`src/rtl/noc_inject_scheduler.sv`:
```
// noc_inject_scheduler: per-node injection scheduler sharing one PE-to-NoC
// port among N_REQ local packet sources. Round-robin grant, one registered
// output stage, injection-rate throttle and a packet budget with done flag.
// Optional macro INJECT_STALL_CNT_EN adds a saturating stall_cycles counter
// (cycles with r_valid_pe high and r_ready_pe low).
module noc_inject_scheduler #(
  parameter int N_REQ       = 4,
  parameter int X_SIZE      = 1,
  parameter int Y_SIZE      = 1,
  parameter int DATA_WIDTH  = 256,
  parameter int RATE        = 1,
  parameter int NUM_PACKETS = 10,
  parameter int CNT_WIDTH   = 32,
  localparam int TW         = X_SIZE + Y_SIZE + DATA_WIDTH
) (
  input  logic                   clk,
  input  logic                   rstn,
  input  logic [N_REQ-1:0]       req_valid,
  input  logic [N_REQ*TW-1:0]    req_data,
  output logic [N_REQ-1:0]       req_ready,
  output logic                   r_valid_pe,
  output logic [TW-1:0]          r_data_pe,
  input  logic                   r_ready_pe,
  output logic [CNT_WIDTH-1:0]   pkt_count,
  output logic                   done
`ifdef INJECT_STALL_CNT_EN
  ,
  output logic [CNT_WIDTH-1:0]   stall_cycles
`endif
);

  localparam int PW = (N_REQ > 1) ? $clog2(N_REQ) : 1;
  // Gap counter only has to reach RATE-1; one bit suffices for RATE <= 2.
  localparam int GW = (RATE > 2) ? $clog2(RATE) : 1;
  localparam logic [GW-1:0]        GAP_MAX = GW'(RATE - 1);
  localparam logic [CNT_WIDTH:0]   BUDGET  = (CNT_WIDTH + 1)'(NUM_PACKETS);

  typedef enum logic [1:0] {
    S_EMPTY = 2'd0,
    S_FULL  = 2'd1,
    S_STOP  = 2'd2
  } state_t;

  state_t               state_p0;
  logic [PW-1:0]        ptr_p0;
  logic [GW-1:0]        gap_p0;
  logic                 thr_p0;

  logic                 hs;
  logic                 thr_ok;
  logic                 budget_ok;
  logic                 exhausted;
  logic                 room;
  logic                 any_req;
  logic                 cap;
  logic [CNT_WIDTH:0]   cnt_ext;
  logic [PW-1:0]        gnt;
  logic [PW-1:0]        idx;
  logic                 found;

  function automatic logic [CNT_WIDTH-1:0] sat_inc(input logic [CNT_WIDTH-1:0] v);
    return (&v) ? v : v + 1'b1;
  endfunction

  // Capture eligibility: room in the output stage, throttle, budget, any request.
  always_comb begin
    hs        = r_valid_pe & r_ready_pe;
    // A handshake this cycle restarts the throttle window; only RATE=1 may
    // capture in the very cycle of a handshake.
    thr_ok    = hs ? (RATE == 1) : thr_p0;
    cnt_ext   = {1'b0, pkt_count} + {{CNT_WIDTH{1'b0}}, hs};
    budget_ok = (NUM_PACKETS == 0) || (cnt_ext < BUDGET);
    exhausted = (NUM_PACKETS != 0) && (cnt_ext >= BUDGET);
    room      = (state_p0 == S_EMPTY) || ((state_p0 == S_FULL) && hs);
    any_req   = |req_valid;
    // rstn gates the accept pulse so no source sees req_ready while in reset.
    cap       = rstn & room & thr_ok & budget_ok & any_req;
  end

  // Round-robin search: first valid requester at or after the pointer, with wrap.
  always_comb begin
    gnt   = '0;
    idx   = '0;
    found = 1'b0;
    for (int k = 0; k < N_REQ; k++) begin
      idx = PW'((int'(ptr_p0) + k) % N_REQ);
      if (!found && req_valid[idx]) begin
        found = 1'b1;
        gnt   = idx;
      end
    end
    req_ready = cap ? (N_REQ'(1) << gnt) : '0;
  end

  // Output stage FSM: capture, hold until handshake, drain, stop on budget.
  always_ff @(posedge clk or negedge rstn) begin
    if (!rstn) begin
      state_p0   <= S_EMPTY;
      r_valid_pe <= 1'b0;
      r_data_pe  <= '0;
      ptr_p0     <= '0;
      done       <= 1'b0;
    end else begin
      case (state_p0)
        S_EMPTY, S_FULL: begin
          if (cap) begin
            state_p0   <= S_FULL;
            r_valid_pe <= 1'b1;
            r_data_pe  <= req_data[int'(gnt)*TW +: TW];
            ptr_p0     <= PW'((int'(gnt) + 1) % N_REQ);
          end else if ((state_p0 == S_EMPTY) || hs) begin
            r_valid_pe <= 1'b0;
            if (exhausted) begin
              state_p0 <= S_STOP;
              done     <= 1'b1;
            end else begin
              state_p0 <= S_EMPTY;
            end
          end
        end
        S_STOP: begin
          r_valid_pe <= 1'b0;
          done       <= 1'b1;
        end
        default: begin
          state_p0   <= S_EMPTY;
          r_valid_pe <= 1'b0;
        end
      endcase
    end
  end

  // Handshake counter and throttle window tracking.
  always_ff @(posedge clk or negedge rstn) begin
    if (!rstn) begin
      pkt_count <= '0;
      gap_p0    <= '0;
      thr_p0    <= 1'b1;
    end else if (hs) begin
      pkt_count <= sat_inc(pkt_count);
      gap_p0    <= (RATE > 1) ? GW'(1) : '0;
      thr_p0    <= (RATE <= 2);
    end else if (!thr_p0) begin
      gap_p0    <= gap_p0 + 1'b1;
      thr_p0    <= ((gap_p0 + 1'b1) == GAP_MAX);
    end
  end

`ifdef INJECT_STALL_CNT_EN
  // Saturating count of cycles the NoC holds off a valid packet.
  always_ff @(posedge clk or negedge rstn) begin
    if (!rstn) begin
      stall_cycles <= '0;
    end else if (r_valid_pe && !r_ready_pe) begin
      stall_cycles <= sat_inc(stall_cycles);
    end
  end
`endif

endmodule
```
`config.mk`:
```
export PLATFORM = asap7
export DESIGN_NAME = noc_inject_scheduler
export DESIGN_NICKNAME = d
export VERILOG_FILES = /design/src/rtl/noc_inject_scheduler.sv
export SDC_FILE = /design/constraint.sdc
export NUM_CORES = 1
export LEC_CHECK = 0
export BUFFER_PORTS_ARGS = -buffer_cell BUFx2_ASAP7_75t_R
export CORE_AREA = 1 1 44.5 44.7
export CORNER = WC
export CTS_CLUSTER_DIAMETER = 25
export DETAILED_ROUTE_END_ITERATION = 10
export DIE_AREA = 0 0 45.5 45.7
export SLEW_MARGIN = 20
export SYNTH_ARGS = -nofsm -noshare
export SYNTH_HDL_FRONTEND = slang
export SYNTH_SLANG_ARGS = --single-unit
export TNS_END_PERCENT = 10
```
`constraint.sdc`:
```
# times in ps, capacitances in fF
create_clock -name clk -period 1160 [get_ports clk]
set_input_delay 0 -clock clk [delete_from_list [all_inputs] [get_ports clk]]
set_output_delay 0 -clock clk [all_outputs]
set_load 2 [all_outputs]
```
# Yosys cells after proc, flatten, opt, wreduce, memory -nomap -nowiden
# Index checks and enable logic that the tools add are counted.
[word_totals]
ff_bits = 298
input_bits = 1039
output_inout_bits = 296
wordCells = 89
[op_classes]
n_addsub = 7
mul = 1
n_lt_le_gt_ge = 6
n_eq_ne = 7
n_shift = 2
n_mux = 32
bitwise = 8
n_reduce_logical = 18
[op_table]
columns = ["operator", "count"]
rows = [
  ["variable part select 1032 x 12 -> 258 bit", 1],
  ["adder 32 x 1 -> 33 bit", 1],
  [">= comparator 33 x 4 -> 1 bit (second input constant)", 1],
  ["less-than comparator 33 x 4 -> 1 bit (second input constant)", 1],
  ["adder 32 x 1 -> 32 bit (second input constant)", 1],
  ["AND reduction 32 bit", 1],
  ["two-way mux 1 bit", 18],
  ["two-way mux 2 bit", 7],
  ["less-than comparator 2 x 3 -> 1 bit (second input constant)", 4],
  ["multiplier 2 x 8 -> 10 bit (second input constant)", 1],
  ["binary-select mux 1 bit (select 2 bit)", 4],
  ["!= test 2 bit (second input constant)", 3],
  ["AND reduction 2 bit", 3],
  ["AND 1 bit", 5],
  ["adder 2 x 1 -> 2 bit (second input constant)", 2],
  ["adder 2 bit (second input constant)", 2],
  ["logical AND 1 bit", 4],
  ["two-way mux 4 bit", 1],
  ["case mux 2 bit (2 select lines)", 1],
  ["AND reduction 4 bit", 1],
  ["OR reduction 4 bit", 1],
  ["<< shifter 1 x 2 -> 4 bit (first input constant)", 1],
  ["logical NOT 1 bit", 3],
  ["!= test 3 bit (second input constant)", 1],
  ["other kinds (10)", 13],
]

# Logic depth before layout (Yosys ltp)
# Gate-level depths: netlist (run 1).
[depth]
depth_word = 14
depth_mapped = 13
ltp_nobuf = 8

# Worst setup path before layout (run 1)
# Ideal clock, no wire load.
[synth_path]
kind = "register to register"
from = "register pkt_count[1]"
to = "register r_data_pe[0]"
setup_time_ps = 36.9
t_arrival_ps = 712.5
required_ps = 1123.1
slack_ps = 410.6
stages_incl_launch_ff = 13
n_path_buf = 4
synth_period_minus_slack_ps = 749.4
cell_sequence = "DFFASRHQNx1 -> OR3x1 -> OR4x1 -> BUFx2 -> OR3x1 -> AO22x1 -> OR4x1 -> OR5x1 -> BUFx3 -> BUFx2 -> BUFx2 -> OA21x2 -> AOI21x1"
[synth_via]
elab_chain_cells = 5
[synth_rtl]
columns = ["item", "line", "source"]
rows = [
  ["start: declaration", "24", "output logic [CNT_WIDTH-1:0] pkt_count,"],
  ["start signal: assignment", "140", "pkt_count <= sat_inc(pkt_count);"],
  ["adder 32 x 1 -> 33 bit", "71", "cnt_ext = {1'b0, pkt_count} + {{CNT_WIDTH{1'b0}}, hs};"],
  ["less-than comparator 33 x 4 -> 1 bit", "72", "budget_ok = (NUM_PACKETS == 0) || (cnt_ext < BUDGET);"],
  ["AND 1 bit (2 in series)", "77", "cap = rstn & room & thr_ok & budget_ok & any_req;"],
  ["AND reduction 2 bit (no line)", "n/a", ""],
  ["end signal: assignment", "109", "r_data_pe <= req_data[int'(gnt)*TW +: TW];"],
  ["end: declaration", "22", "output logic [TW-1:0] r_data_pe,"],
]
# No other way between the ends.
# A chain may end at the register's enable or synchronous reset.

# Worst setup path in the final report (run 1)
[layout_path]
from = "register pkt_count[4]"
to = "register r_data_pe[103]"
# The elaborated chain is that of the path after synthesis.

==> metrics.md, run 1 <==
| Metric | Value |
|---|---|
| Outcome | finished with violations |
| Failing checks | negative hold slack |
| DRC errors left | 0 |
| Simple-Gate Fraction of Synth Area | 16.4% |
| R2r endpoint | r_data_pe[103] |
| Ys flop type | DFFASRHQNx1 |
| Power Density | 1330 nW/um2 |
| Asr flop ratio synth | 100% |
| Chip width | 45.5 um |
| Crit end category | flop |
| WHS Path Cells | 5 |
| Vias per inst | 6.83 |
| R2r setup slk | 152 ps |
| Unrepaired setup endpoints after global routing | false |
| Filler cell count | 8955 |
| Max-slew violation count | 0 |
| Critical Path RT | 1246 ps |
| Iter 0 DRT Violations | 812 |
| CP startpoint kind | flop |
| Iteration count of the initial detailed-routing pass | 4 |
| Number of CTS-inserted buffers | 22 |
| Clock Skew | 15.8 ps |
| Final hold slack | -5.44 ps |
| Post-synthesis register bit count | 298 |
| Peak VDD IR | 0.00149 V |
| TritonCTS clock tree | done |
| Worst setup startpoint | pkt_count[4] |
| Post-DRT Antenna Nets | 0 |
| Max_cap viols | 0 |
| All-Layer GR Usage | 11.0% |
| Total gr overflow | 0 |
| Routed WL | 20100 um |
| Starting Density | 19.6% |
| Core Area | 1890 um2 |
| P&R area growth vs syn | 58.0% |
| Final setup fails | 0 |
| Share of cells above drive strength 1 | 60.3% |
| Setup Buffers After CTS | 0 |
| Crit path buf inv count | 3 |
| Avg WL per Cell | 3.17 um |
| Root Driver | BUFx16f |
| Slowest-stage cell, CP | DFFASRHQNx1 |
| Seq/Total Area, Yosys | 30.5% |
| Max H-tree Level | 1 |
| Critical path depth in cells | 11 |
| Most common cell after layout, fill and taps aside | BUFx2 |
| CP delay by family, top | simple AND/OR/NAND/NOR gates |
| Reg2Reg Depth | 11 |
| Ys Warns | 1 |
| Clk Latency, worst-skew pair | 124 ps |
| Reg-to-reg critical path startpoint | pkt_count[4] |
| First-pass GRT wire length | 26900 um |
| Final hold violations | 1 |
| Clk slew on worst S/H paths | 23 ps |
| Library cells used by synthesis | 33 |
| Period utilization | 86.9% |
| CP Cell Sequence | OR4x1 -> OR4x1 -> OR4x1 -> XNOR2x1 -> OR4x1 -> OR4x1 -> BUFx6f -> BUFx5 -> OA21x2 -> AOI21x1 -> BUFx2 |
| Hold Buf Count CTS | 1017 |
| Antenna cell count | 0 |
| Most frequent cells in the layout | BUFx2 (2654), INVx1 (565), DFFASRHQNx1 (298), TIEHIx1 (298), OR2x2 (276) |
| DR vias | 43400 |
| Crit path max fanout | 64 |
| Longest Clk Path Bufs | 3 |
| CP peak stage delay | 144 ps |
| Site Rows | 161 |
| Final #Nets | 6973 |
| WP data arrival | 1094 ps |
| Die Area | 2080 um2 |
| I/O Buffers | 1334 |
| Crit path capture | r_data_pe[103] |
| Cells after synthesis | 3190 |
| Max_slew headroom | 11.2% |
| Post_cts resized | 0 |
| Compound-gate portion of the synthesized area | 39.4% |
| Io pins | 1335 |
| Vias in the first global route | 38600 |
| Synthesized cell area | 370 um2 |
| Final setup TNS | 0 ps |
| Beginning of the worst hold path | req_data[564] |
| P_leak | 7020 nW |
| Hold WC Path Type | in -> reg |
| Worst Max-Slew Pin Slew | 284 ps |
| Post-synthesis xor/xnor area fraction | 1.17% |
| Clk sink count | 298 |
| WS Path Type | reg -> reg |
| Adder-cell share of the synthesized area | 0% |
| Placer Congestion | 0.620 |
| Largest family of logic cells by synthesized area | compound AO/OA/AOI/OAI gates |
| Final worst path period need | 1008 ps |
| Pin count of the biggest net entering global routing | 91 |
| Max frequency | 992 MHz |
| Top cell by count, worst path | OR4x1 |
| Post-Syn Area per Cell | 0.116 um2 |
| Die H | 45.7 um |
| Final HPWL from detailed placement | 16300 um |
layer usage:
| metal | GRT usage [%] | wire [um] |
|---|---|---|
| M3 | 19.4 | 8360 |
| M2 | 22.9 | 6690 |
| M6 | 0.106 | 20 |
| M7 | 0 | 0 |
| M5 | 5.60 | 1750 |
| M4 | 6.57 | 3310 |
cell type report:
class	count	area, um2	area share [%]
timing repair buffer	2698	200	34.1
clock inverter	4	0.569	0.0971
tap	403	11.8	2.01
multi-input combinational	2051	211	36.0
tie	298	13.0	2.23
inverter	565	24.7	4.22
sequential	298	113	19.3
clock buffer	35	11.9	2.02
cells in the mapped netlist (33+ instances only):
library cell / instances / area, um2
INVx1: 565 / 24.7
OA211x2: 260 / 30.3
OAI21x1: 266 / 31.0
AO21x1: 269 / 23.5
AOI21x1: 269 / 31.4
OR2x2: 276 / 24.1
OR4x1: 34 / 3.47
DFFASRHQNx1: 298 / 113
OA21x2: 273 / 27.9
NAND2x1: 272 / 23.8
OR3x1: 33 / 2.89
BUFx2: 223 / 16.3
logic make-up (layout without fill, tap and decap cells):
kind of cell           Yosys count  count (layout)
AND/OR/NAND/NOR                675             675
other                            1             298
buffers and inverters          840            3302
flip-flops                     298             298
XOR/XNOR                        27              27
AO/OA/AOI/OAI                 1349            1349
power breakdown:
group	internal, W	switching [W]	leakage (nW)
combinational	0.000157	0.000131	5850
sequential	0.000204	0.00000168	903
clock	0.000180	0.000100	268
stage by stage:
step | utilization [%] | std cells | power (W) | instance area [um2] | setup slack (ps)
floorplan | - | 3487 | 0.000345 | 383 | 411
global placement | 25.3 | 5025 | 0.000430 | 478 | 225
detailed placement | 25.3 | 5028 | 0.000431 | 479 | 218
CTS | 29.9 | 6084 | 0.000765 | 566 | 170
global route | 31.0 | 6352 | 0.000804 | 585 | 144
finish | 31.0 | 6352 | 0.000780 | 585 | 152
flip-flops by register name (all words and copies together), names as in the netlist:
signal	count
done	1
r_valid_pe	1
pkt_count	32
r_data_pe	258
thr_p0	1
state_p0	2
gap_p0	1
ptr_p0	2
worst min-delay path by stage:
| stage | to | slack, ps |
|---|---|---|
| floorplan | thr_p0 | -43 |
| global placement | r_data_pe[105] | 6 |
| detailed placement | r_data_pe[105] | 6 |
| CTS | r_data_pe[211] | -62 |
| global route | r_data_pe[190] | 0.04 |
| finish | r_data_pe[48] | -5 |
worst min-delay path: stages:
cell,delay [ps]
BUFx2,25
OAI21x1,40
AO21x1,32
BUFx2,25
AOI21x1,12
No activity file was read; power rests on OpenSTA's default activity.
==> run 2: changes to the inputs <==
--- a/config.mk
+++ b/config.mk
@@ -6,11 +6,14 @@
 export NUM_CORES = 1
 export LEC_CHECK = 0
 export BUFFER_PORTS_ARGS = -buffer_cell BUFx2_ASAP7_75t_R
-export CORE_AREA = 1 1 44.5 44.7
+export CELL_PAD_IN_SITES_DETAIL_PLACEMENT = 1
+export CELL_PAD_IN_SITES_GLOBAL_PLACEMENT = 2
+export CORE_AREA = 1 1 44.9 45.1
 export CORNER = WC
 export CTS_CLUSTER_DIAMETER = 25
 export DETAILED_ROUTE_END_ITERATION = 10
-export DIE_AREA = 0 0 45.5 45.7
+export DIE_AREA = 0 0 45.9 46.1
+export PLACE_DENSITY_LB_ADDON = 0.1
 export SLEW_MARGIN = 20
 export SYNTH_ARGS = -nofsm -noshare
 export SYNTH_HDL_FRONTEND = slang
==> metrics.md, run 2 (same netlist as run 1, synthesis figures left out) <==
| Metric | Value |
|---|---|
| Outcome | finished, final reports clean |
| Final Non-Filler Cells | 6353 |
| Placed cell count | 5037 |
| Max frequency | 1000 MHz |
| Avg WL per Cell | 3.24 um |
| Number of CTS-inserted buffers | 23 |
| Routed wl M4 | 2460 um |
| Final setup fails | 0 |
| Unrepaired setup endpoints after global routing | false |
| Final setup TNS | 0 ps |
| Final #Nets | 6971 |
| Max-slew violation count | 0 |
| Worst setup startpoint | pkt_count[1] |
| Reg2Reg Depth | 12 |
| Slowest-stage cell, CP | OR4x1 |
| Io pins | 1335 |
| Post-DRT Antenna Nets | 0 |
| Clock Skew | 14.1 ps |
| Clk Latency, worst-skew pair | 119 ps |
| Top Registers | r_data_pe (258), pkt_count (32) |
| Longest Clk Path Bufs | 3 |
| Filler cell count | 12300 |
| Iter 0 DRT Violations | 574 |
| Reg-to-reg critical path startpoint | pkt_count[1] |
| Total power | 0.000760 W |
| I/O Buffers | 1334 |
| CP peak stage delay | 132 ps |
| Final HPWL from detailed placement | 16500 um |
| Starting Density | 19.2% |
| M3 routed WL | 8760 um |
| Critical Path RT | 1245 ps |
| R2r setup slk | 161 ps |
| Root Driver | BUFx16f |
| Final hold violations | 0 |
| Most common cell after layout, fill and taps aside | BUFx2 |
| Crit path buf inv count | 4 |
| Reg area | 113 um2 |
| WP data arrival | 1084 ps |
| Placer Congestion | 0.599 |
| Core Area | 1930 um2 |
| CP startpoint kind | flop |
| DR vias | 42000 |
| Max_cap viols | 0 |
| Chip width | 45.9 um |
| Total gr overflow | 0 |
| Clk slew on worst S/H paths | 21 ps |
| Share of cells above drive strength 1 | 60.3% |
| CP Cell Sequence | OR3x1 -> OR4x1 -> BUFx2 -> OR2x2 -> XNOR2x2 -> OR5x1 -> OR4x1 -> BUFx3 -> BUFx5 -> OA21x2 -> AOI21x1 -> BUFx2 |
| Die Area | 2120 um2 |
| Vias per inst | 6.61 |
| Power Density | 1300 nW/um2 |
| Crit end category | flop |
| TritonCTS clock tree | done |
| Routed WL | 20600 um |
| Hold WC Path Type | in -> reg |
| Crit path max fanout | 57 |
| Sink of the worst hold path | r_data_pe[52] |
| Vias in the first global route | 39000 |
| Post_cts resized | 0 |
| Max reg flops | 258 |
| WHS Path Cells | 6 |
| Iteration count of the initial detailed-routing pass | 4 |
| P_leak | 7000 nW |
| Period utilization | 86.1% |
| Die H | 46.1 um |
| Worst Max-Slew Pin Slew | 251 ps |
| CP delay by family, top | simple AND/OR/NAND/NOR gates |
| Final worst path period need | 999 ps |
| First-pass GRT wire length | 27700 um |
| Peak VDD IR | 0.00103 V |
| DRT M2 WL | 7670 um |
| P&R area growth vs syn | 57.9% |
| Most frequent cells in the layout | BUFx2 (2648), INVx1 (565), DFFASRHQNx1 (298), TIEHIx1 (298), OR2x2 (276) |
| Max_slew headroom | 21.6% |
| Top reg by flops | r_data_pe |
| WS Path Type | reg -> reg |
| Max H-tree Level | 1 |
| Antenna cell count | 0 |
| All-Layer GR Usage | 11.1% |
| Clk sink count | 298 |
| Beginning of the worst hold path | req_data[310] |
| DRC errors left | 0 |
| Final core utilization | 30.3% |
| Site Rows | 163 |
| Footprint of the multi-input gates | 211 um2 |
| Pin count of the biggest net entering global routing | 79 |
| R2r endpoint | r_data_pe[171] |
run 2: cell type report:
class / instances / area share (%)
tie cells: 298 / 2.23
clock inverters: 11 / 0.222
repair buffers: 2695 / 34.2
multi-input cells: 2051 / 36.1
flip-flops and latches: 298 / 19.3
inverters: 565 / 4.22
well taps: 408 / 2.03
clock buffers: 27 / 1.75
run 2: worst max-delay path by stage:
stage | depth (start not counted) | slack (ps) | to
after floorplan | 12 | 411 | r_data_pe[0]
after global placement | 9 | 200 | r_data_pe[162]
after detailed placement | 9 | 183 | r_data_pe[147]
after CTS | 10 | 151 | r_data_pe[146]
after global routing | 10 | 110 | r_data_pe[154]
final | 12 | 161 | r_data_pe[171]
run 2: worst register-to-register path, stage by stage (launching register included):
cell and delay (ps):
DFFASRHQNx1 116, OR3x1 70, OR4x1 132, BUFx2 79, OR2x2 50, XNOR2x2 42, OR5x1 71, OR4x1 72
BUFx3 77, BUFx5 96, OA21x2 112, AOI21x1 19, BUFx2 34
run 2: per-layer routing:
metal  GRT usage [%]  vias up
M7                 0        -
M6             0.354        2
M4              6.27      943
M3              20.6     2415
M2              23.3    22900
M5              4.79        8
M1                 -    15700
run 2: where the power goes:
part	total, W	internal, W	leakage, nW	switching (W)
combinational	0.000289	0.000157	5850	0.000126
sequential	0.000206	0.000204	903	0.00000173
clock	0.000264	0.000161	247	0.000104
total	0.000760	0.000522	7000	0.000231
run 2: stage by stage:
stage                     setup slack (ps)  area (um2)  hold slack (ps)
after floorplan                        411         383            -42.8
after global placement                 200         479             4.21
after detailed placement               183         479             4.51
after CTS                              151         565            -60.0
after global routing                   110         585           0.0271
final                                  161         585             2.02
run 2: repair_timing:
item | CTS | global route
endpoints found under the setup margin | 0 | 0
setup buffers | 0 | 0
hold buffers | 1020 | 251
hold endpoints to repair | 424 | 64
==> run 3: changes to the inputs <==
==> constraint.sdc (replaced) <==
# times in ps, capacitances in fF
create_clock -name clk -period 1160 [get_ports clk]
set_input_delay 174 -clock clk [delete_from_list [all_inputs] [get_ports clk]]
set_output_delay 174 -clock clk [all_outputs]
set_load 2 [all_outputs]
==> metrics.md, run 3 (same netlist as run 1, synthesis figures left out) <==
| Metric | Value |
|---|---|
| CP peak stage delay | 144 ps |
| Slowest-stage cell, CP | OR4x1 |
| Crit end category | output port |
| Critical Path RT | 986 ps |
| Crit path buf inv count | 1 |
| Max reg flops | 258 |
| Clk Latency, worst-skew pair | 116 ps |
| Final setup TNS | 0 ps |
| Peak VDD IR | 0.00124 V |
| Period utilization | 89.3% |
| Hold Buf Count CTS | 0 |
| Chip width | 45.9 um |
| Clock Skew | 10.8 ps |
| Hold WC Path Type | in -> async |
| CP startpoint kind | flop |
| Worst Max-Slew Pin Slew | 238 ps |
| Placed cell count | 5041 |
| Reg2Reg Depth | 10 |
| Placer Congestion | 0.597 |
| Post-DRT Antenna Nets | 0 |
| Io pins | 1335 |
| Iteration count of the initial detailed-routing pass | 4 |
| Final #Nets | 5701 |
| Starting Density | 19.2% |
| Vias in the first global route | 34100 |
| Longest Clk Path Bufs | 3 |
| Final hold violations | 0 |
| P_leak | 5640 nW |
| Top reg by flops | r_data_pe |
| R2r setup slk | 202 ps |
| Root Driver | BUFx16f |
| Die H | 46.1 um |
| Max frequency | 965 MHz |
| Top Registers | r_data_pe (258), pkt_count (32) |
| CP delay by family, top | simple AND/OR/NAND/NOR gates |
| WP data arrival | 862 ps |
| Critical path depth in cells | 9 |
| Power Density | 1400 nW/um2 |
| Max-slew violation count | 0 |
| Vias per inst | 7.21 |
| Core Area | 1930 um2 |
| Post_cts resized | 0 |
| Site Rows | 163 |
| Crit path max fanout | 20 |
| Clk slew on worst S/H paths | 21 ps |
| DR vias | 36700 |
| TritonCTS clock tree | done |
| Antenna cell count | 0 |
| Final worst path period need | 1036 ps |
| Clk sink count | 298 |
| Pin count of the biggest net entering global routing | 83 |
| Unrepaired setup endpoints after global routing | false |
| Routed WL | 20200 um |
| Most frequent cells in the layout | BUFx2 (1376), INVx1 (565), DFFASRHQNx1 (298), TIEHIx1 (298), OR2x2 (276) |
| Outcome | finished, final reports clean |
| Reg-to-reg critical path startpoint | pkt_count[4] |
| Max_slew headroom | 25.7% |
| Die Area | 2120 um2 |
| I/O Buffers | 1334 |
| Setup Buffers After CTS | 0 |
| Max H-tree Level | 1 |
| Max_cap viols | 0 |
| CP Cell Sequence | OR3x1 -> OR4x1 -> OR3x1 -> XNOR2x2 -> AND5x1 -> AND4x1 -> AND5x1 -> AND3x1 -> BUFx2 |
| Share of cells above drive strength 1 | 49.5% |
| Number of CTS-inserted buffers | 22 |
| Total gr overflow | 0 |
| Most common cell after layout, fill and taps aside | BUFx2 |
| Final HPWL from detailed placement | 16700 um |
| R2r endpoint | r_data_pe[18] |
| WS Path Type | reg -> out |
| First-pass GRT wire length | 26700 um |
| Final Non-Filler Cells | 5084 |
| Iter 0 DRT Violations | 497 |
| Final setup fails | 0 |
| DRC errors left | 0 |
| P&R area growth vs syn | 33.0% |
| Avg WL per Cell | 3.98 um |
| All-Layer GR Usage | 11.0% |
run 3: report_power, final:
group          total (W)  internal, W  switching [W]
clock network   0.000266     0.000165       0.000100
registers       0.000206     0.000204     0.00000175
logic           0.000219     0.000106       0.000109
run 3: final cells by class:
| class | instances | area (um2) |
|---|---|---|
| inverters | 565 | 24.7 |
| flip-flops and latches | 298 | 113 |
| tie cells | 298 | 13.0 |
| repair buffers | 1426 | 108 |
| clock buffers | 29 | 10.7 |
| fillers | 11000 | 1440 |
| multi-input cells | 2051 | 211 |
| clock inverters | 9 | 1.02 |
| well taps | 408 | 11.9 |
run 3: metrics by stage:
step           worst slack, ps  hold WS [ps]  util, %  cell area (um2)  power [W]
4_1_cts                    114          42.1     25.4              491   0.000699
3_5_place_dp               174           102     24.8              479   0.000431
5_1_grt                   98.8          46.8     25.5              493   0.000718
6_report                   124          58.3     25.5              493   0.000691
2_1_floorplan              364          86.0        -              383   0.000345
3_3_place_gp               182           102     24.8              479   0.000431
run 3: how the worst max path moves through the flow:
stage	start	endpoint	slack [ps]
global placement	r_ready_pe	r_data_pe[153]	182
detailed placement	r_ready_pe	r_data_pe[113]	174
CTS	pkt_count[1]	req_ready[0]	114
global route	pkt_count[1]	req_ready[3]	99
floorplan	r_ready_pe	req_ready[0]	364
finish	pkt_count[1]	req_ready[1]	124
run 3: per-layer routing:
metal | track usage [%] | share of wire [%] | wire length, um
M2 | 23.3 | 38 | 7630
M3 | 18.9 | 40 | 8080
M4 | 6.47 | 12 | 2450
M5 | 5.54 | 9.5 | 1910
M6 | 0.648 | 0.63 | 127
M7 | 0 | 0.030 | 6
